File: config.mk
export PLATFORM = ihp-sg13g2
export DESIGN_NAME = ptw_req_arbiter_flat
export DESIGN_NICKNAME = d
export VERILOG_FILES = /design/src/rtl/ptw_req_arbiter_if.sv /design/src/rtl/ptw_req_arbiter.sv /design/src/flat_wrapper.sv
export SDC_FILE = /design/constraint.sdc
export NUM_CORES = 1
export LEC_CHECK = 0
export BUFFER_PORTS_ARGS = -buffer_cell sg13g2_buf_2
export CORE_ASPECT_RATIO = 1.4
export CORE_UTILIZATION = 45
export DETAILED_ROUTE_END_ITERATION = 6
export GPL_ROUTABILITY_DRIVEN = 0
export PLACE_DENSITY = 0.82
export SLEW_MARGIN = 20
export SYNTH_ARGS = -nofsm -noshare
export SYNTH_HDL_FRONTEND = slang
export SYNTH_SLANG_ARGS = --single-unit
export TNS_END_PERCENT = 100
File: constraint.sdc
create_clock -name clk_i -period 1.1 [get_ports clk_i]
set_input_delay 0.11 -clock clk_i [delete_from_list [all_inputs] [get_ports clk_i]]
set_output_delay 0.11 -clock clk_i [all_outputs]
set_load 0.01 [all_outputs]
File: src/rtl/ptw_req_arbiter_if.sv
// ptw_req_arbiter_if
// Bundles the TLB-miss, walker-handshake, completion and perf-counter signals
// between the PTW request arbiter and its surroundings (I-TLB, D-TLB, walker,
// perf-counter block).
//
// Parameters:
//   VLEN  - virtual address width (Sv32 => 32)
//   CNT_W - width of each saturating walk counter
//
// Modports:
//   master - the arbiter's view (drives the walk request, done pulses, counters)
//   slave  - the environment's view (TLBs and walker)
//
// Signals (direction given from the arbiter's side):
//   flush_i            in   sfence.vma / mode-change flush
//   itlb_miss_i        in   I-TLB miss level, held until itlb_done_o or flush
//   itlb_vaddr_i       in   I-TLB miss address
//   dtlb_miss_i        in   D-TLB miss level, held until dtlb_done_o or flush
//   dtlb_vaddr_i       in   D-TLB miss address
//   dtlb_is_store_i    in   D-TLB miss caused by a store/AMO
//   ptw_req_valid_o    out  walk request valid
//   ptw_req_ready_i    in   walker accepts request
//   ptw_req_vaddr_o    out  captured miss address
//   ptw_req_is_instr_o out  1 = instruction walk
//   ptw_req_is_store_o out  store walk (0 for instruction walks)
//   ptw_done_i         in   walk finished, single-cycle pulse
//   ptw_error_i        in   qualifies ptw_done_i: page/access fault
//   itlb_done_o        out  completion pulse to the I-TLB
//   dtlb_done_o        out  completion pulse to the D-TLB
//   done_error_o       out  ptw_error_i while a done pulse is high, else 0
//   ptw_busy_o         out  arbiter not idle
//   itlb_walk_cnt_o    out  accepted I-walks, saturating
//   dtlb_walk_cnt_o    out  accepted D-walks, saturating
interface ptw_req_arbiter_if #(
  parameter int VLEN  = 32,
  parameter int CNT_W = 16
);

  logic             flush_i;
  logic             itlb_miss_i;
  logic [VLEN-1:0]  itlb_vaddr_i;
  logic             dtlb_miss_i;
  logic [VLEN-1:0]  dtlb_vaddr_i;
  logic             dtlb_is_store_i;
  logic             ptw_req_valid_o;
  logic             ptw_req_ready_i;
  logic [VLEN-1:0]  ptw_req_vaddr_o;
  logic             ptw_req_is_instr_o;
  logic             ptw_req_is_store_o;
  logic             ptw_done_i;
  logic             ptw_error_i;
  logic             itlb_done_o;
  logic             dtlb_done_o;
  logic             done_error_o;
  logic             ptw_busy_o;
  logic [CNT_W-1:0] itlb_walk_cnt_o;
  logic [CNT_W-1:0] dtlb_walk_cnt_o;

  modport master (
    input  flush_i,
    input  itlb_miss_i,
    input  itlb_vaddr_i,
    input  dtlb_miss_i,
    input  dtlb_vaddr_i,
    input  dtlb_is_store_i,
    output ptw_req_valid_o,
    input  ptw_req_ready_i,
    output ptw_req_vaddr_o,
    output ptw_req_is_instr_o,
    output ptw_req_is_store_o,
    input  ptw_done_i,
    input  ptw_error_i,
    output itlb_done_o,
    output dtlb_done_o,
    output done_error_o,
    output ptw_busy_o,
    output itlb_walk_cnt_o,
    output dtlb_walk_cnt_o
  );

  modport slave (
    output flush_i,
    output itlb_miss_i,
    output itlb_vaddr_i,
    output dtlb_miss_i,
    output dtlb_vaddr_i,
    output dtlb_is_store_i,
    input  ptw_req_valid_o,
    output ptw_req_ready_i,
    input  ptw_req_vaddr_o,
    input  ptw_req_is_instr_o,
    input  ptw_req_is_store_o,
    output ptw_done_i,
    output ptw_error_i,
    input  itlb_done_o,
    input  dtlb_done_o,
    input  done_error_o,
    input  ptw_busy_o,
    input  itlb_walk_cnt_o,
    input  dtlb_walk_cnt_o
  );

endinterface

File: src/rtl/ptw_req_arbiter.sv
// ptw_req_arbiter
// Arbitrates I-TLB and D-TLB miss requests onto the single Sv32 page-table
// walker. One walk is in flight at a time; ties are broken round-robin, the
// grant is held until the walker reports completion, and a flush abandons any
// pending or in-flight walk (an already-accepted walk is drained silently).
// Saturating per-source counters of accepted walks feed the perf counters.
//
// Parameters:
//   VLEN  - virtual address width; must match the interface instance
//   CNT_W - walk counter width; must match the interface instance
//
// Ports:
//   clk_i  - clock
//   rst_ni - asynchronous active-low reset
//   bus    - ptw_req_arbiter_if.master (TLB misses, walker handshake,
//            completion pulses, busy flag and walk counters)
module ptw_req_arbiter #(
  parameter int VLEN  = 32,
  parameter int CNT_W = 16
) (
  input  logic                  clk_i,
  input  logic                  rst_ni,
  ptw_req_arbiter_if.master     bus
);

  typedef enum logic [1:0] {
    IDLE  = 2'd0,
    REQ   = 2'd1,
    WALK  = 2'd2,
    DRAIN = 2'd3
  } state_e;

  localparam logic [CNT_W-1:0] CNT_MAX = '1;

  state_e           state_q;
  logic             last_is_instr_q;
  logic             is_instr_q;
  logic             is_store_q;
  logic             valid_q;
  logic             busy_q;
  logic [VLEN-1:0]  vaddr_q;
  logic [CNT_W-1:0] itlb_cnt_q;
  logic [CNT_W-1:0] dtlb_cnt_q;

  logic             grant_instr;
  logic             walk_done;

  // I wins when it is the only requester, or on a tie when D went last.
  assign grant_instr = bus.itlb_miss_i &
                       (~bus.dtlb_miss_i | ~last_is_instr_q);

  // valid/busy are registered alongside the state so they always equal
  // (state==REQ) and (state!=IDLE) without decoding the state on the output.
  always_ff @(posedge clk_i or negedge rst_ni) begin
    if (!rst_ni) begin
      state_q         <= IDLE;
      last_is_instr_q <= 1'b1;
      is_instr_q      <= 1'b0;
      is_store_q      <= 1'b0;
      valid_q         <= 1'b0;
      busy_q          <= 1'b0;
      vaddr_q         <= '0;
      itlb_cnt_q      <= '0;
      dtlb_cnt_q      <= '0;
    end else begin
      case (state_q)
        IDLE: begin
          if (!bus.flush_i && (bus.itlb_miss_i || bus.dtlb_miss_i)) begin
            state_q    <= REQ;
            valid_q    <= 1'b1;
            busy_q     <= 1'b1;
            is_instr_q <= grant_instr;
            is_store_q <= ~grant_instr & bus.dtlb_is_store_i;
            vaddr_q    <= grant_instr ? bus.itlb_vaddr_i : bus.dtlb_vaddr_i;
          end
        end

        REQ: begin
          if (bus.ptw_req_ready_i) begin
            // Accepted by the walker: it counts even if a flush arrives in
            // the same cycle, in which case the result is drained unseen.
            valid_q         <= 1'b0;
            last_is_instr_q <= is_instr_q;
            state_q         <= bus.flush_i ? DRAIN : WALK;
            if (is_instr_q) begin
              if (itlb_cnt_q != CNT_MAX) itlb_cnt_q <= itlb_cnt_q + 1'b1;
            end else begin
              if (dtlb_cnt_q != CNT_MAX) dtlb_cnt_q <= dtlb_cnt_q + 1'b1;
            end
          end else if (bus.flush_i) begin
            state_q <= IDLE;
            valid_q <= 1'b0;
            busy_q  <= 1'b0;
          end
        end

        WALK: begin
          if (bus.ptw_done_i) begin
            state_q <= IDLE;
            busy_q  <= 1'b0;
          end else if (bus.flush_i) begin
            state_q <= DRAIN;
          end
        end

        DRAIN: begin
          // Flush is irrelevant here: the walk is already abandoned.
          if (bus.ptw_done_i) begin
            state_q <= IDLE;
            busy_q  <= 1'b0;
          end
        end

        default: begin
          state_q <= IDLE;
          valid_q <= 1'b0;
          busy_q  <= 1'b0;
        end
      endcase
    end
  end

  // Completion is forwarded combinationally; a flush in the done cycle
  // suppresses it because the requester is about to drop the miss anyway.
  assign walk_done = (state_q == WALK) & bus.ptw_done_i & ~bus.flush_i;

  assign bus.itlb_done_o        = walk_done & is_instr_q;
  assign bus.dtlb_done_o        = walk_done & ~is_instr_q;
  assign bus.done_error_o       = walk_done & bus.ptw_error_i;

  assign bus.ptw_req_valid_o    = valid_q;
  assign bus.ptw_busy_o         = busy_q;
  assign bus.ptw_req_vaddr_o    = vaddr_q;
  assign bus.ptw_req_is_instr_o = is_instr_q;
  assign bus.ptw_req_is_store_o = is_store_q;
  assign bus.itlb_walk_cnt_o    = itlb_cnt_q;
  assign bus.dtlb_walk_cnt_o    = dtlb_cnt_q;

  // The walker may only report completion for a walk it has accepted.
  a_done_only_when_walking: assert property (
    @(posedge clk_i) disable iff (!rst_ni)
    bus.ptw_done_i |-> (state_q == WALK || state_q == DRAIN)
  );

endmodule

File: src/flat_wrapper.sv
// flat-port wrapper written by rule: the top's interface ports become plain ports
module ptw_req_arbiter_flat 
#(
  parameter int VLEN  = 32,
  parameter int CNT_W = 16
)
  (clk_i, rst_ni, bus_flush_i, bus_itlb_miss_i, bus_itlb_vaddr_i, bus_dtlb_miss_i, bus_dtlb_vaddr_i, bus_dtlb_is_store_i, bus_ptw_req_valid_o, bus_ptw_req_ready_i, bus_ptw_req_vaddr_o, bus_ptw_req_is_instr_o, bus_ptw_req_is_store_o, bus_ptw_done_i, bus_ptw_error_i, bus_itlb_done_o, bus_dtlb_done_o, bus_done_error_o, bus_ptw_busy_o, bus_itlb_walk_cnt_o, bus_dtlb_walk_cnt_o);
  ptw_req_arbiter_if #(.VLEN(VLEN), .CNT_W(CNT_W)) bus_i ();
  input  logic clk_i;
  input  logic rst_ni;
  input wire logic [$bits(bus_i.flush_i)-1:0] bus_flush_i;
  input wire logic [$bits(bus_i.itlb_miss_i)-1:0] bus_itlb_miss_i;
  input wire logic [$bits(bus_i.itlb_vaddr_i)-1:0] bus_itlb_vaddr_i;
  input wire logic [$bits(bus_i.dtlb_miss_i)-1:0] bus_dtlb_miss_i;
  input wire logic [$bits(bus_i.dtlb_vaddr_i)-1:0] bus_dtlb_vaddr_i;
  input wire logic [$bits(bus_i.dtlb_is_store_i)-1:0] bus_dtlb_is_store_i;
  output wire logic [$bits(bus_i.ptw_req_valid_o)-1:0] bus_ptw_req_valid_o;
  input wire logic [$bits(bus_i.ptw_req_ready_i)-1:0] bus_ptw_req_ready_i;
  output wire logic [$bits(bus_i.ptw_req_vaddr_o)-1:0] bus_ptw_req_vaddr_o;
  output wire logic [$bits(bus_i.ptw_req_is_instr_o)-1:0] bus_ptw_req_is_instr_o;
  output wire logic [$bits(bus_i.ptw_req_is_store_o)-1:0] bus_ptw_req_is_store_o;
  input wire logic [$bits(bus_i.ptw_done_i)-1:0] bus_ptw_done_i;
  input wire logic [$bits(bus_i.ptw_error_i)-1:0] bus_ptw_error_i;
  output wire logic [$bits(bus_i.itlb_done_o)-1:0] bus_itlb_done_o;
  output wire logic [$bits(bus_i.dtlb_done_o)-1:0] bus_dtlb_done_o;
  output wire logic [$bits(bus_i.done_error_o)-1:0] bus_done_error_o;
  output wire logic [$bits(bus_i.ptw_busy_o)-1:0] bus_ptw_busy_o;
  output wire logic [$bits(bus_i.itlb_walk_cnt_o)-1:0] bus_itlb_walk_cnt_o;
  output wire logic [$bits(bus_i.dtlb_walk_cnt_o)-1:0] bus_dtlb_walk_cnt_o;
  assign bus_i.flush_i = bus_flush_i;
  assign bus_i.itlb_miss_i = bus_itlb_miss_i;
  assign bus_i.itlb_vaddr_i = bus_itlb_vaddr_i;
  assign bus_i.dtlb_miss_i = bus_dtlb_miss_i;
  assign bus_i.dtlb_vaddr_i = bus_dtlb_vaddr_i;
  assign bus_i.dtlb_is_store_i = bus_dtlb_is_store_i;
  assign bus_ptw_req_valid_o = bus_i.ptw_req_valid_o;
  assign bus_i.ptw_req_ready_i = bus_ptw_req_ready_i;
  assign bus_ptw_req_vaddr_o = bus_i.ptw_req_vaddr_o;
  assign bus_ptw_req_is_instr_o = bus_i.ptw_req_is_instr_o;
  assign bus_ptw_req_is_store_o = bus_i.ptw_req_is_store_o;
  assign bus_i.ptw_done_i = bus_ptw_done_i;
  assign bus_i.ptw_error_i = bus_ptw_error_i;
  assign bus_itlb_done_o = bus_i.itlb_done_o;
  assign bus_dtlb_done_o = bus_i.dtlb_done_o;
  assign bus_done_error_o = bus_i.done_error_o;
  assign bus_ptw_busy_o = bus_i.ptw_busy_o;
  assign bus_itlb_walk_cnt_o = bus_i.itlb_walk_cnt_o;
  assign bus_dtlb_walk_cnt_o = bus_i.dtlb_walk_cnt_o;
  ptw_req_arbiter #(.VLEN(VLEN), .CNT_W(CNT_W)) u_core (.clk_i(clk_i), .rst_ni(rst_ni), .bus(bus_i));
endmodule
File: ihp-sg13g2_excerpts/config.mk
# Some lines of ihp-sg13g2/config.mk
# A value set with ?= is a default, which the design's own settings replace.
export DONT_USE_CELLS += \
sg13g2_lgcp_1 \
sg13g2_sighold \
sg13g2_slgcp_1 \
sg13g2_dfrbp_2
export CORE_MARGIN ?= 17.5
export PLACE_DENSITY ?= 0.65
export MIN_ROUTING_LAYER    ?= Metal2
export MAX_ROUTING_LAYER    ?= Metal5
File: ihp-sg13g2_excerpts/tech.lef
# Some lines of ihp-sg13g2/lef/sg13g2_tech.lef
LAYER Metal1
  TYPE ROUTING ;
  DIRECTION HORIZONTAL ;
  PITCH 0.42 ;
  WIDTH 0.16 ;
END Metal1
LAYER Metal2
  TYPE ROUTING ;
  DIRECTION VERTICAL ;
  PITCH 0.48 ;
  WIDTH 0.20 ;
END Metal2
LAYER Metal3
  TYPE ROUTING ;
  DIRECTION HORIZONTAL ;
  PITCH 0.42 ;
  WIDTH 0.20 ;
END Metal3
LAYER Metal4
  TYPE ROUTING ;
  DIRECTION VERTICAL ;
  PITCH 0.48 ;
  WIDTH 0.20 ;
END Metal4
LAYER Metal5
  TYPE ROUTING ;
  DIRECTION HORIZONTAL ;
  PITCH 0.42 ;
  WIDTH 0.20 ;
END Metal5
# Some lines of ihp-sg13g2/lef/sg13g2_stdcell.lef
SITE CoreSite
  CLASS CORE ;
  SIZE 0.48 BY 3.78 ;
END CoreSite
File: ihp-sg13g2_excerpts/setRC.tcl
# Some lines of ihp-sg13g2/setRC.tcl
# kohm/um and pF/um, for estimates until the routed wires are extracted.
set_layer_rc -layer Metal2 -resistance 2.53519E-03 -capacitance 1.69121E-04
set_layer_rc -layer Metal3 -resistance 1.54329E-03 -capacitance 1.82832E-04
set_layer_rc -layer Metal4 -resistance 6.31424E-04 -capacitance 1.66454E-04
set_layer_rc -layer Metal5 -resistance 6.84051E-04 -capacitance 8.57431E-05
set_wire_rc -signal -resistance 2.07259E-03 -capacitance 1.73072E-04
set_wire_rc -clock -resistance 2.48603E-03 -capacitance 1.44812E-04
File: ihp-sg13g2_excerpts/cells.lib
/* An excerpt, not the whole library; the values are those that the flow read. It holds, for a
   selection of cell families, the type with the most total area after synthesis of the first run.
   Some cells of the worst setup path after layout of the first run are included. Delay tables are
   given for some arcs of that path. Other cells, attributes and tables are omitted. */
/* ihp-sg13g2/lib/sg13g2_stdcell_typ_1p20V_25C.lib */
library (sg13g2_stdcell_typ_1p20V_25C) {
  delay_model : table_lookup;
  capacitive_load_unit (1,pf);
  leakage_power_unit : "1pW";
  time_unit : "1ns";
  voltage_unit : "1V";
  nom_temperature : 25;
  nom_voltage : 1.2;
  operating_conditions (sg13g2_stdcell_typ_1p20V_25C) {
    process : 1;
    temperature : 25;
    voltage : 1.2;
  }
  lu_table_template (TIMING_DELAY_7x7ds1) {
    variable_1 : input_net_transition;
    variable_2 : total_output_net_capacitance;
  }
  cell (sg13g2_a21oi_1) {
    area : 9.072;
    cell_leakage_power : 114.477;
    pin (Y) {
      direction : "output";
      function : "!((A1*A2)+B1)";
    }
    pin (A1) {
      direction : "input";
      capacitance : 0.00301392;
    }
    pin (A2) {
      direction : "input";
      capacitance : 0.00304949;
    }
    pin (B1) {
      direction : "input";
      capacitance : 0.00287829;
    }
  }
  cell (sg13g2_dfrbpq_1) {
    area : 48.9888;
    cell_leakage_power : 510.516;
    pin (Q) {
      direction : "output";
      function : "IQ";
    }
    pin (CLK) {
      direction : "input";
      capacitance : 0.00276968;
    }
    pin (D) {
      direction : "input";
      capacitance : 0.00141962;
    }
    pin (RESET_B) {
      direction : "input";
      capacitance : 0.00508666;
    }
    ff (IQ,IQN) {
      clear : "RESET_B'";
      clocked_on : "CLK";
      next_state : "D";
    }
  }
  cell (sg13g2_mux2_1) {
    area : 18.144;
    cell_leakage_power : 246.339;
    pin (X) {
      direction : "output";
      function : "(!S*A0)+(S*A1)";
    }
    pin (A0) {
      direction : "input";
      capacitance : 0.00278055;
    }
    pin (A1) {
      direction : "input";
      capacitance : 0.00288461;
    }
    pin (S) {
      direction : "input";
      capacitance : 0.00505031;
    }
  }
  cell (sg13g2_nand4_1) {
    area : 10.8864;
    pin (Y) {
      direction : "output";
      function : "!(A*B*C*D)";
      timing () {
        related_pin : "B";
        timing_sense : negative_unate;
        timing_type : combinational;
        cell_fall (TIMING_DELAY_7x7ds1) {
          index_1 ("0.0186, 0.0966, 0.174, 0.3294, 0.6408, 1.263, 2.5074");
          index_2 ("0.001, 0.0234, 0.039, 0.0648, 0.108, 0.18, 0.3");
          values ( \
            "0.0712232, 0.249198, 0.371532, 0.573904, 0.912287, 1.4768, 2.41725", \
            "0.0971045, 0.281225, 0.404159, 0.607289, 0.945852, 1.51009, 2.45048", \
            "0.115536, 0.311595, 0.435433, 0.638403, 0.97753, 1.54208, 2.48256", \
            "0.142168, 0.366828, 0.495835, 0.701153, 1.0408, 1.60588, 2.54714", \
            "0.179651, 0.458491, 0.602686, 0.821321, 1.16821, 1.73442, 2.67545", \
            "0.235331, 0.597597, 0.774187, 1.02576, 1.4034, 1.98936, 2.93715", \
            "0.322433, 0.80121, 1.02814, 1.34115, 1.78887, 2.44142, 3.4374" \
          );
        }
      }
    }
    pin (A) {
      direction : "input";
      capacitance : 0.00287103;
    }
    pin (B) {
      direction : "input";
      capacitance : 0.00301034;
    }
    pin (C) {
      direction : "input";
      capacitance : 0.00302907;
    }
    pin (D) {
      direction : "input";
      capacitance : 0.00299934;
    }
  }
  cell (sg13g2_nor3_2) {
    area : 16.3296;
    pin (Y) {
      direction : "output";
      function : "!(A+B+C)";
      timing () {
        related_pin : "B";
        timing_sense : negative_unate;
        timing_type : combinational;
        cell_rise (TIMING_DELAY_7x7ds1) {
          index_1 ("0.0186, 0.0966, 0.174, 0.3294, 0.6408, 1.263, 2.5074");
          index_2 ("0.001, 0.0468, 0.078, 0.1296, 0.216, 0.36, 0.6");
          values ( \
            "0.0646975, 0.269395, 0.406645, 0.633352, 1.01275, 1.64505, 2.69874", \
            "0.0892436, 0.298488, 0.43628, 0.663492, 1.04352, 1.67575, 2.72967", \
            "0.103805, 0.324675, 0.46273, 0.689967, 1.07028, 1.70316, 2.75697", \
            "0.121817, 0.374676, 0.516109, 0.744561, 1.12484, 1.75806, 2.81241", \
            "0.144463, 0.459076, 0.61494, 0.853322, 1.23753, 1.87139, 2.92623", \
            "0.178861, 0.584793, 0.771326, 1.04058, 1.44919, 2.09473, 3.1501", \
            "0.233236, 0.762208, 1.00207, 1.33103, 1.8054, 2.50736, 3.5984" \
          );
        }
      }
    }
    pin (A) {
      direction : "input";
      capacitance : 0.00575969;
    }
    pin (B) {
      direction : "input";
      capacitance : 0.0057518;
    }
    pin (C) {
      direction : "input";
      capacitance : 0.00557185;
    }
  }
}
* Word-level counts from Yosys, hierarchy flattened
Index checks and enable logic that the tools add are counted.
** Operators by class
- Add/sub/neg operators :: 2
- Equal/unequal tests :: 12
- Mux-type cells :: 16
- Bitwise logic cells :: 13
- Reductions and logical operators :: 13
** Operator list (count)
- adder 16 x 1 -> 16 bit, second input constant :: 2
- two-way mux 32 bit :: 1
- != test 16 bit, second input constant :: 2
- AND reduction 4 bit :: 4
- two-way mux 2 bit :: 6
- case mux 2 bit (4 select lines) :: 1
- AND 1 bit :: 7
- two-way mux 1 bit :: 6
- != test 2 bit, second input constant :: 3
- != test 3 bit, second input constant :: 2
- inverter 1 bit :: 5
- equality test 2 bit, second input constant :: 2
- != test 2 x 1 -> 1 bit, second input constant :: 2
- AND reduction 2 bit :: 2
- case mux 1 bit (3 select lines) :: 1
- AND reduction 3 bit :: 1
- equality test 2 x 1 -> 1 bit, second input constant :: 1
- zero test 2 bit :: 1
- case mux 1 bit (2 select lines) :: 1
- nonzero test 2 bit :: 1
- OR reduction 2 bit :: 1
- logical AND 1 bit :: 1
- zero test 1 bit :: 1
- logical OR 1 bit :: 1
- OR 1 bit :: 1
** Storage, ports and cells
- Register bits after elaboration :: 71
- Output and inout bits :: 71
- Word-level logic and storage cells :: 65

* Logic depth before layout (Yosys ltp)
Gate-level depths: netlist of the first run.
- Depth after elaboration :: 5
- Mapped depth :: 6
- Mapped depth without buffers :: 4

* Worst setup path before layout of the first run
Ideal clock, no wire load.
- Kind :: register to register
- Start :: reg u_core.state_q[1]
- End :: reg u_core.dtlb_cnt_q[11] (netlist: u_core.bus.dtlb_walk_cnt_o[11])
- Arrival :: 975 ps
- Required time :: 976 ps
- Slack :: 1 ps
- Cell stages (with the launch flop) :: 6
- Path buffers :: 1
- Period minus slack after synthesis :: 1099 ps
- Cells stage by stage :: dfrbpq_1 -> nand3b_1 -> buf_4 -> nor4_2 -> nand4_1 -> xnor2_1
** Between the ends
- Word-level cells in the longest chain between the ends :: 2
** RTL lines
- from (decl) :: RTL line ptw_req_arbiter.sv:35 : state_e state_q;
- from (signal assigned) :: RTL line ptw_req_arbiter.sv:84 : state_q <= bus.flush_i ? DRAIN : WALK;
- equality test 2 x 1 -> 1 bit :: RTL line ptw_req_arbiter.sv:66 : case (state_q)
- AND reduction 4 bit (no line)
- to (signal assigned) :: RTL line ptw_req_arbiter.sv:88 : if (dtlb_cnt_q != CNT_MAX) dtlb_cnt_q <= dtlb_cnt_q + 1'b1;
- to (decl) :: RTL line ptw_req_arbiter.sv:43 : logic [CNT_W-1:0] dtlb_cnt_q;
Every way passes these cells.
A chain may end at the register's enable or synchronous reset.

* Final worst setup path of the first run
- Start :: reg u_core.state_q[1]
- End :: reg u_core.itlb_cnt_q[14] (netlist: u_core.bus.itlb_walk_cnt_o[14])
** Between the ends
- Word-level cells in the longest chain between the ends :: 2
** RTL lines
- equality test 2 x 1 -> 1 bit :: RTL line ptw_req_arbiter.sv:66
- AND reduction 4 bit (no line)
- to (signal assigned) :: RTL line ptw_req_arbiter.sv:86 : if (itlb_cnt_q != CNT_MAX) itlb_cnt_q <= itlb_cnt_q + 1'b1;
- to (decl) :: RTL line ptw_req_arbiter.sv:42 : logic [CNT_W-1:0] itlb_cnt_q;
Every way passes these cells.

* The excerpt's cells in the synthesized netlist of the first run
** Cells by type
- dfrbpq_1 :: count 71, total area 3478.2 um2
- mux2_1 :: count 69, total area 1251.9 um2
- a21oi_1 :: count 24, total area 217.7 um2
- nand4_1 :: count 10, total area 108.9 um2
- nor3_2 :: count 2, total area 32.7 um2
- types not in the excerpt (23) :: count 130, total area 1181.1 um2
- total :: count 306, total area 6270.5 um2

* Slew, load and delay along the final worst setup path of the first run
With extracted wires. A load is pins plus wire; the timer also models wire resistance, so a delay can differ from the table's value at that load.
** Launch
- Kind :: register to register
- Clock arrival at the launching flip-flop :: 0.3291 ns
** Arcs
- dfrbpq_2 :: timing arc CLK->Q, transitions rise->fall, input wire delay 0.0000 ns, input slew 0.0315 ns, fanout 3, load capacitance 0.0174 pF, arc delay 0.1952 ns, arrival at the output 0.5243 ns
- nand3b_1 :: timing arc A_N->Y, transitions fall->fall, input wire delay 0.0003 ns, input slew 0.0395 ns, fanout 2, load capacitance 0.0073 pF, arc delay 0.1231 ns, arrival at the output 0.6477 ns
- buf_2 :: timing arc A->X, transitions fall->fall, input wire delay 0.0001 ns, input slew 0.0858 ns, fanout 4, load capacitance 0.0209 pF, arc delay 0.1194 ns, arrival at the output 0.7671 ns
- nor3_2 :: timing arc B->Y, transitions fall->rise, input wire delay 0.0002 ns, input slew 0.0452 ns, fanout 6, load capacitance 0.0282 pF, arc delay 0.1954 ns, arrival at the output 0.9627 ns
- nand4_1 :: timing arc B->Y, transitions rise->fall, input wire delay 0.0004 ns, input slew 0.2198 ns, fanout 1, load capacitance 0.0067 pF, arc delay 0.1756 ns, arrival at the output 1.1387 ns
- mux2_1 :: timing arc S->X, transitions fall->rise, input wire delay 0.0001 ns, input slew 0.1282 ns, fanout 1, load capacitance 0.0046 pF, arc delay 0.1684 ns, arrival at the output 1.3072 ns
** At the end point
- Arrival :: 1.3072 ns
- Required time :: 1.3137 ns
- Slack :: 0.0065 ns

==> results.json, run 1 <==
{
  "die_area_mm2": 0.0235,
  "ys_top_cells_by_area": "dfrbpq_1 (55%), mux2_1 (20%), a21oi_1 (3.5%)",
  "drive_gt1_share_pct": 37.6,
  "grt_util_metal3_pct": 12.4,
  "synth.avg_cell_area_um2": 20.5,
  "vias": 2936,
  "slew_headroom_pct": 90.1,
  "yosys.area.top_type_share_pct": 55.5,
  "ant_nets": 0,
  "ys_warn_count": 1,
  "avgRoutedWirePerCell_um": 26.0,
  "tightestPinTransition_ps": 247,
  "dpl.hpwl_um": 11200,
  "rows": 36,
  "worstPathArrival_ps": 1310,
  "portBuffers": 143,
  "fmax_ghz": 0.914,
  "drv_cap": 0,
  "clockPowerShare_pct": 19.7,
  "syn2layout_area_growth_pct": 39.4,
  "yosys-top-cells-count": "dfrbpq_1 (71), mux2_1 (69), a21oi_1 (24), inv_1 (18), nor2_1 (14)",
  "grt_pass1_wl_um": 21300,
  "cts_tree": "built",
  "period_needed_ps": 1090,
  "post_dp_cell_area_mm2": 0.00797,
  "clk_latency_ps": 330,
  "p_seq_share_pct": 54.2,
  "synth-main-ff-cell": "dfrbpq_1",
  "setup_viol": 0,
  "cp.required_ps": 1310,
  "r2r_setup_slack_ps": 6,
  "htreeDepth": 4,
  "period_share_pct": 99.4,
  "stdcell_count": 542,
  "synthesis.area_mm2": 0.00627,
  "grt_antenna_before_repair": 0,
  "grt_usage_pct": 8.17,
  "drv_fanout": 1,
  "powerDensity_mw_per_mm2": 1050,
  "placed_cells": 492,
  "rr_endpoint": "u_core.bus.itlb_walk_cnt_o[14]",
  "failed_checks": "fanout limit",
  "hp-class": "in -> async",
  "diodes": 0,
  "routed_wirelength_um": 14100,
  "yosysMostFrequentCell": "dfrbpq_1",
  "grt_pass1_vias": 3183,
  "nets": 608,
  "crit_fanout": 6,
  "final_max_slew_viol_count": 0,
  "hold_viol_final": 0,
  "first_pass_iters": 4,
  "leakagePower_nw": 366,
  "sw_frac_of_total_pct": 22.4,
  "fp.dieH_um": 175,
  "numCtsBuffers": 17,
  "die_w_um": 135,
  "cts-root-buf": "buf_4",
  "fin_total_pwr_mw": 9.17,
  "grt.metal4_usage_pct": 0,
  "endpoint_kind": "flop",
  "synth.net_count": 379,
  "num_tap_cells": 0,
  "grt_setup_unrepaired": "yes",
  "yosys.area.top_type": "dfrbpq_1",
  "netSwitchingPower_mw": 2.05,
  "core_mm2": 0.0135,
  "status": "finished with violations",
  "seq_area_frac_synth_pct": 55.5,
  "synthDistinctLibCells": 28,
  "io_pins": 144,
  "avgViaCountPerCell": 5.42,
  "syn_inst": 306,
  "clkTransAtPathRegs_ps": 30,
  "busiest_layer": "Metal2",
  "clk_path_buf_depth": 2,
  "drt_iter0_markers": 123,
  "p_int_mw": 7.11,
  "start_kind": "flop",
  "grt_max_degree": 17,
  "ys_ff_latch": 71,
  "overflow": 0,
  "start_util_pct": 46.4,
  "final_area_mm2": 0.00874,
  "use_metal2_pct": 21.2,
  "skew_ps": 5.07,
  "reg2regPathDepth": 5,
  "p_comb_share_pct": 26.1,
  "r2r_start": "u_core.state_q[1]",
  "route.detailed.drc": 0,
  "clkSinkCount": 71,
  "max-vdd-ir-drop_mv": 15.5,
  "crit_type": "reg -> reg"
}
-- sequential cells by signal, summed over array words and instances, names as in the netlist, 2 cells and up --
register / count
u_core.state_q: 2
u_core.bus.dtlb_walk_cnt_o: 16
u_core.bus.itlb_walk_cnt_o: 16
u_core.bus.ptw_req_vaddr_o: 32
-- timing repair --
item                                   CTS  global route
setup buffers                            8            14
resized for setup                        8            24
endpoints found under the hold margin    3             0
pin swaps                                7            14
setup endpoints to repair               20            50
hold buffers                             2             0
-- layout by cell type (no fill, tap or decap), types with 5 or more instances in the layout --
cell type,Yosys,layout
xnor2_1,11,11
nand2_1,13,12
o21ai_1,12,12
nor2_1,14,13
buf_2,4,156
nor3_1,9,6
and2_1,13,12
inv_1,18,25
nand4_1,10,10
dfrbpq_2,0,6
dfrbpq_1,71,65
buf_1,6,53
buf_8,0,25
nor3_2,2,5
nand3_1,11,11
mux2_1,69,69
a21oi_1,24,22
-- layer usage --
| metal | part of all wire [%] | up-vias | wire length (µm) |
|---|---|---|---|
| Metal5 | 0 | - | 0 |
| Metal4 | 1.4 | 0 | 196 |
| Metal3 | 42 | 40 | 5850 |
| Metal2 | 57 | 1287 | 8050 |
| Metal1 | - | 1609 | - |
-- worst max-delay path, cell delays in order, from the launching register on --
cell      delay [ps]
dfrbpq_2         200
nand3b_1         120
buf_2            120
nor3_2           200
nand4_1          180
mux2_1           170
-- worst max path at each step --
stage | from | end | slack, ps
2_1_floorplan | u_core.state_q[1] | u_core.bus.dtlb_walk_cnt_o[11] | 1
3_3_place_gp | bus_flush_i | u_core.bus.ptw_req_vaddr_o[13] | -2
3_5_place_dp | bus_flush_i | u_core.bus.ptw_req_vaddr_o[3] | -140
4_1_cts | u_core.state_q[0] | bus_itlb_done_o | 0.6
5_1_grt | u_core.bus.itlb_walk_cnt_o[3] | u_core.bus.itlb_walk_cnt_o[14] | -60
6_report | u_core.state_q[1] | u_core.bus.itlb_walk_cnt_o[14] | 6
-- area by class of cell --
class | instances | area (µm²)
fill | 656 | 4780
multi-input combinational | 206 | 2650
inverter | 18 | 105
clock buffer | 17 | 392
timing repair buffer | 221 | 2060
clock inverter | 9 | 49.0
sequential | 71 | 3490
-- power by group through the flow --
stage               Clock [mW]  Combinational, mW  Sequential [mW]
floorplan                    0              0.925             5.14
global placement             0               2.19             4.95
detailed placement           0               2.27             4.98
CTS                       1.84               2.33             4.97
global route              1.95               2.58             5.05
finish                    1.81               2.39             4.97
-- stage by stage --
stage	setup slack (ps)	utilization (%)	TNS [ps]	hold WS [ps]
after floorplan	1.18	-	0	201
after global placement	-2.47	58.9	-10.6	282
after detailed placement	-139	59.0	-1140	283
final	6.49	64.7	0	32.2
after CTS	0.604	63.1	0	15.9
after global routing	-61.8	64.7	-941	3.12
-- cells by family (layout without fill, tap and decap cells) --
group	Yosys count	count (layout)	share of synthesized area, %
buffers and inverters	29	265	3.07
multiplexers	69	69	20.0
XOR/XNOR	12	12	2.78
AND/OR/NAND/NOR	86	86	12.9
flip-flops	71	71	55.5
AO/OA/AOI/OAI	39	39	5.79
Power figures use the tool's default switching activity.
==> run 2: changes to the inputs <==
Settings changed: CORE_ASPECT_RATIO 1.4 to 1.25.
==> results.json, run 2 (synthesis results as in run 1) <==
{
  "num_tap_cells": 0,
  "drive_gt1_share_pct": 38.5,
  "overflow": 0,
  "cts-root-buf": "buf_4",
  "crit_type": "reg -> out",
  "nets": 603,
  "powerDensity_mw_per_mm2": 1050,
  "die_area_mm2": 0.0235,
  "route.detailed.drc": 0,
  "leakagePower_nw": 364,
  "fin_total_pwr_mw": 9.22,
  "crit_chain": "buf_8 -> and4_2 -> and2_1 -> buf_2",
  "syn2layout_area_growth_pct": 40.4,
  "dp_slack_ps": -119,
  "die_w_um": 141,
  "status": "finished with violations",
  "grt_pass1_vias": 3168,
  "crit_fanout": 3,
  "drv_cap": 0,
  "start_kind": "flop",
  "final_max_slew_viol_count": 0,
  "avgViaCountPerCell": 5.66,
  "clkSinkCount": 71,
  "first_pass_iters": 4,
  "diodes": 0,
  "cp_slowest_cell": "dfrbpq_2",
  "layout_common_cells": "buf_2 (154), mux2_1 (69), dfrbpq_1 (66)",
  "period_share_pct": 99.3,
  "fin_ws_ps": 7.22,
  "vias": 3038,
  "hp-class": "in -> async",
  "ant_nets": 0,
  "post_dp_cell_area_mm2": 0.00802,
  "layout_commonest_cell": "buf_2",
  "slew_headroom_pct": 91.4,
  "cpPeakStageDelay_ps": 200,
  "routed_wirelength_um": 14000,
  "clk_latency_ps": 320,
  "rows": 34,
  "avgRoutedWirePerCell_um": 26.0,
  "fp.dieH_um": 167,
  "failed_checks": "fanout limit",
  "hold_viol_final": 0,
  "fmax_ghz": 0.915,
  "endpoint_kind": "output pin",
  "setup_viol": 0,
  "grt_antenna_before_repair": 0,
  "worstPathArrival_ps": 980,
  "final_util_pct": 65.2,
  "clkTransAtPathRegs_ps": 30,
  "clk_path_buf_depth": 2,
  "portBuffers": 143,
  "cp.required_ps": 990,
  "core_mm2": 0.0135,
  "final_area_mm2": 0.00880,
  "start_util_pct": 46.4,
  "drv_fanout": 1,
  "largest_reg_flops": 32,
  "htreeDepth": 4,
  "grt_usage_pct": 8.10,
  "numCtsBuffers": 17,
  "grt_pass1_wl_um": 21200,
  "dpl.hpwl_um": 11300,
  "grt_max_degree": 17,
  "tightestPinTransition_ps": 216,
  "cts_tree": "built",
  "hold_slack_ps": 37.7,
  "drt_iter0_markers": 117,
  "period_needed_ps": 1090,
  "max-vdd-ir-drop_mv": 8.18,
  "grt_setup_unrepaired": "yes",
  "io_pins": 144,
  "skew_ps": 5.69
}
==> run 2: final cells by class <==
class / instances / area, µm²
Inverter: 18 / 111
Fill cell: 656 / 4710
Timing Repair Buffer: 216 / 2120
Sequential cell: 71 / 3490
Multi-Input combinational cell: 206 / 2650
Clock inverter: 9 / 49.0
Clock buffer: 17 / 392
==> run 2: timing repair <==
item | in CTS | in global routing
setup buffers | 3 | 13
hold buffers | 2 | 0
gates resized for setup | 11 | 20
endpoints found under the hold margin | 2 | 0
endpoints found under the setup margin | 11 | 52
pin swaps | 4 | 16
==> run 2: where the power goes <==
part	switching (mW)	internal (mW)
Clock	0.666	1.12
Combinational	1.07	1.41
Sequential	0.306	4.65
Total	2.05	7.18
==> run 2: through the flow <==
stage	std cells	TNS (ps)
6_report	537	0
5_1_grt	537	-790
4_1_cts	524	-102
3_5_place_dp	493	-870
3_3_place_gp	492	0
2_1_floorplan	306	0
==> run 2: per-layer routing <==
layer	up-vias	track usage (%)	routed length, µm
Metal5	-	0	14
Metal4	3	0	288
Metal3	60	13.0	6180
Metal2	1381	20.1	7500
Metal1	1594	-	-
==> run 2: path summary, 6_finish.rpt <==
check                                               start  slack, ps  cells after the start                             end
hold reg to reg            u_core.bus.dtlb_walk_cnt_o[12]        290                      1  u_core.bus.dtlb_walk_cnt_o[12]
hold / removal                                     rst_ni         40                      1  u_core.bus.ptw_req_vaddr_o[17]
setup reg to reg            u_core.bus.itlb_walk_cnt_o[3]         40                      6   u_core.bus.itlb_walk_cnt_o[4]
setup / recovery                        u_core.state_q[1]          7                      4                 bus_dtlb_done_o
max in group asynchronous                          rst_ni        700                      3               u_core.state_q[0]
min in group clk_i                         bus_ptw_done_i         50                      4               u_core.state_q[0]
==> run 2: critical path: cells and delay by family, from the launching register on <==
kind | cells | cell delay [ps]
and+or+nand+nor | 2 | 300
DFF | 1 | 200
buffers and inverters | 2 | 160
==> run 3: changes to the inputs <==
Settings changed: PLACE_DENSITY 0.82 to 0.79.
Clock period 1.1 ns to 1.41 ns, I/O delays scaled along.
==> results.json, run 3 (synthesis results as in run 1) <==
{
  "status": "finished with violations",
  "failed_checks": "fanout limit",
  "fmax_ghz": 0.785,
  "overflow": 0,
  "hp-class": "in -> async",
  "p_seq_share_pct": 56.8,
  "nets": 560,
  "sw_frac_of_total_pct": 22.1,
  "crit_chain": "nand3b_1 -> buf_1 -> nor4_2 -> nand4_1 -> xnor2_1",
  "crit_family": "simple AND/OR/NAND/NOR gates",
  "cp.required_ps": 1620,
  "grt_pass1_wl_um": 20700,
  "die_area_mm2": 0.0235,
  "slew_headroom_pct": 87.0,
  "netSwitchingPower_mw": 1.53,
  "tightestPinTransition_ps": 327,
  "drv_fanout": 1,
  "fin_ws_ps": 136,
  "cp_slowest_cell": "nor4_2",
  "routed_wirelength_um": 13300,
  "fin_tns_setup_ps": 0,
  "use_metal2_pct": 20.3,
  "num_tap_cells": 0,
  "dp_slack_ps": 119,
  "first_pass_iters": 4,
  "hold_viol_final": 0,
  "worstPathArrival_ps": 1480,
  "route.detailed.drc": 0,
  "grt_setup_unrepaired": "no",
  "route.metal3.wl_um": 5750,
  "grt_antenna_before_repair": 0,
  "clockPowerShare_pct": 20.4,
  "grt_usage_pct": 7.89,
  "cts-root-buf": "buf_4",
  "leakagePower_nw": 391,
  "start_util_pct": 46.4,
  "wl_metal2_um": 7310,
  "diodes": 0,
  "clkSinkCount": 71,
  "fillers": 691,
  "syn2layout_area_growth_pct": 30.3,
  "numCtsBuffers": 17,
  "dpl.hpwl_um": 10900,
  "p_int_mw": 5.38,
  "grt.metal4_usage_pct": 0.0194,
  "crit_fanout": 8,
  "wl_metal4_um": 256,
  "setup_viol": 0,
  "p_comb_share_pct": 22.8,
  "path_buf_inv": 1,
  "vias": 2856,
  "postCtsSetupBuffers": 0,
  "post_cts_resize_count": 0,
  "clk_path_buf_depth": 2,
  "clkTransAtPathRegs_ps": 30,
  "grt_pass1_vias": 3055,
  "period_needed_ps": 1270,
  "ant_nets": 0,
  "die_w_um": 141,
  "drv_cap": 0,
  "max-vdd-ir-drop_mv": 14.3,
  "largest_reg_flops": 32,
  "endpoint_kind": "flop",
  "cpPeakStageDelay_ps": 260,
  "drt_iter0_markers": 89,
  "period_share_pct": 90.3,
  "rows": 34,
  "fp.dieH_um": 167,
  "powerDensity_mw_per_mm2": 845,
  "grt_util_metal3_pct": 12.1,
  "clk_latency_ps": 330,
  "reg2regPathDepth": 5,
  "final_max_slew_viol_count": 0,
  "start_kind": "flop",
  "cts_tree": "built",
  "crit_cells": 5,
  "portBuffers": 143,
  "busiest_layer": "Metal2",
  "drive_gt1_share_pct": 34.6,
  "layout_common_cells": "buf_2 (150), dfrbpq_1 (71), mux2_1 (69)",
  "skew_ps": 5.20,
  "crit_type": "reg -> reg",
  "avgRoutedWirePerCell_um": 27.0,
  "core_mm2": 0.0135,
  "io_pins": 144,
  "avgViaCountPerCell": 5.78,
  "htreeDepth": 4,
  "layout_commonest_cell": "buf_2",
  "grt_max_degree": 17,
  "fin_total_pwr_mw": 6.90
}
## run 3: worst reg2reg max path, stage delays in order (launching register included)
cell	delay (ps)
dfrbpq_1	230
nand3b_1	200
buf_1	120
nor4_2	260
nand4_1	220
xnor2_1	120
## run 3: final timing paths
kind	to	start	slack, ps
worst max-delay path	u_core.bus.dtlb_walk_cnt_o[11]	u_core.state_q[1]	140
worst max register to register	u_core.bus.dtlb_walk_cnt_o[11]	u_core.state_q[1]	140
worst min register to register	u_core.bus.dtlb_walk_cnt_o[12]	u_core.bus.dtlb_walk_cnt_o[12]	290
min in group clk_i	u_core.bus.ptw_req_vaddr_o[10]	bus_dtlb_vaddr_i[10]	90
worst min-delay path	u_core.bus.ptw_req_vaddr_o[8]	rst_ni	60
max in group asynchronous	u_core.bus.dtlb_walk_cnt_o[14]	rst_ni	900
## run 3: metal layers
layer / vias up / share of wire, %
Metal1: 1512 / -
Metal2: 1300 / 55
Metal3: 44 / 43
Metal4: 0 / 1.9
Metal5: - / 0
## run 3: area by class of cell
class | instances | area, µm² | area share (%)
clock inverter | 9 | 49.0 | 0.600
timing repair buffer | 173 | 1550 | 19.0
clock buffer | 17 | 392 | 4.80
inverter | 18 | 98.0 | 1.20
multi-input combinational | 206 | 2600 | 31.8
sequential | 71 | 3480 | 42.6
## run 3: power groups by stage
stage	combinational (mW)	sequential, mW	clock (mW)
finish	1.57	3.92	1.41
global route	1.72	4.00	1.53
CTS	1.60	3.93	1.44
detailed placement	1.60	3.95	0
global placement	1.56	3.94	0
floorplan	0.722	4.01	0
## run 3: through the flow
stage          cells  util, %  cell area, µm²  hold slack [ps]
2_1_floorplan    306        -            6270              232
3_3_place_gp     466     57.0            7700              285
3_5_place_dp     466     57.0            7700              289
4_1_cts          494     60.5            8170             42.7
5_1_grt          494     60.5            8170             36.7
6_report         494     60.5            8170             55.5
## run 3: timing repair
item	4_1_cts	5_1_grt
hold buffers	2	0
hold endpoints to repair	2	0
endpoints found under the setup margin	0	2
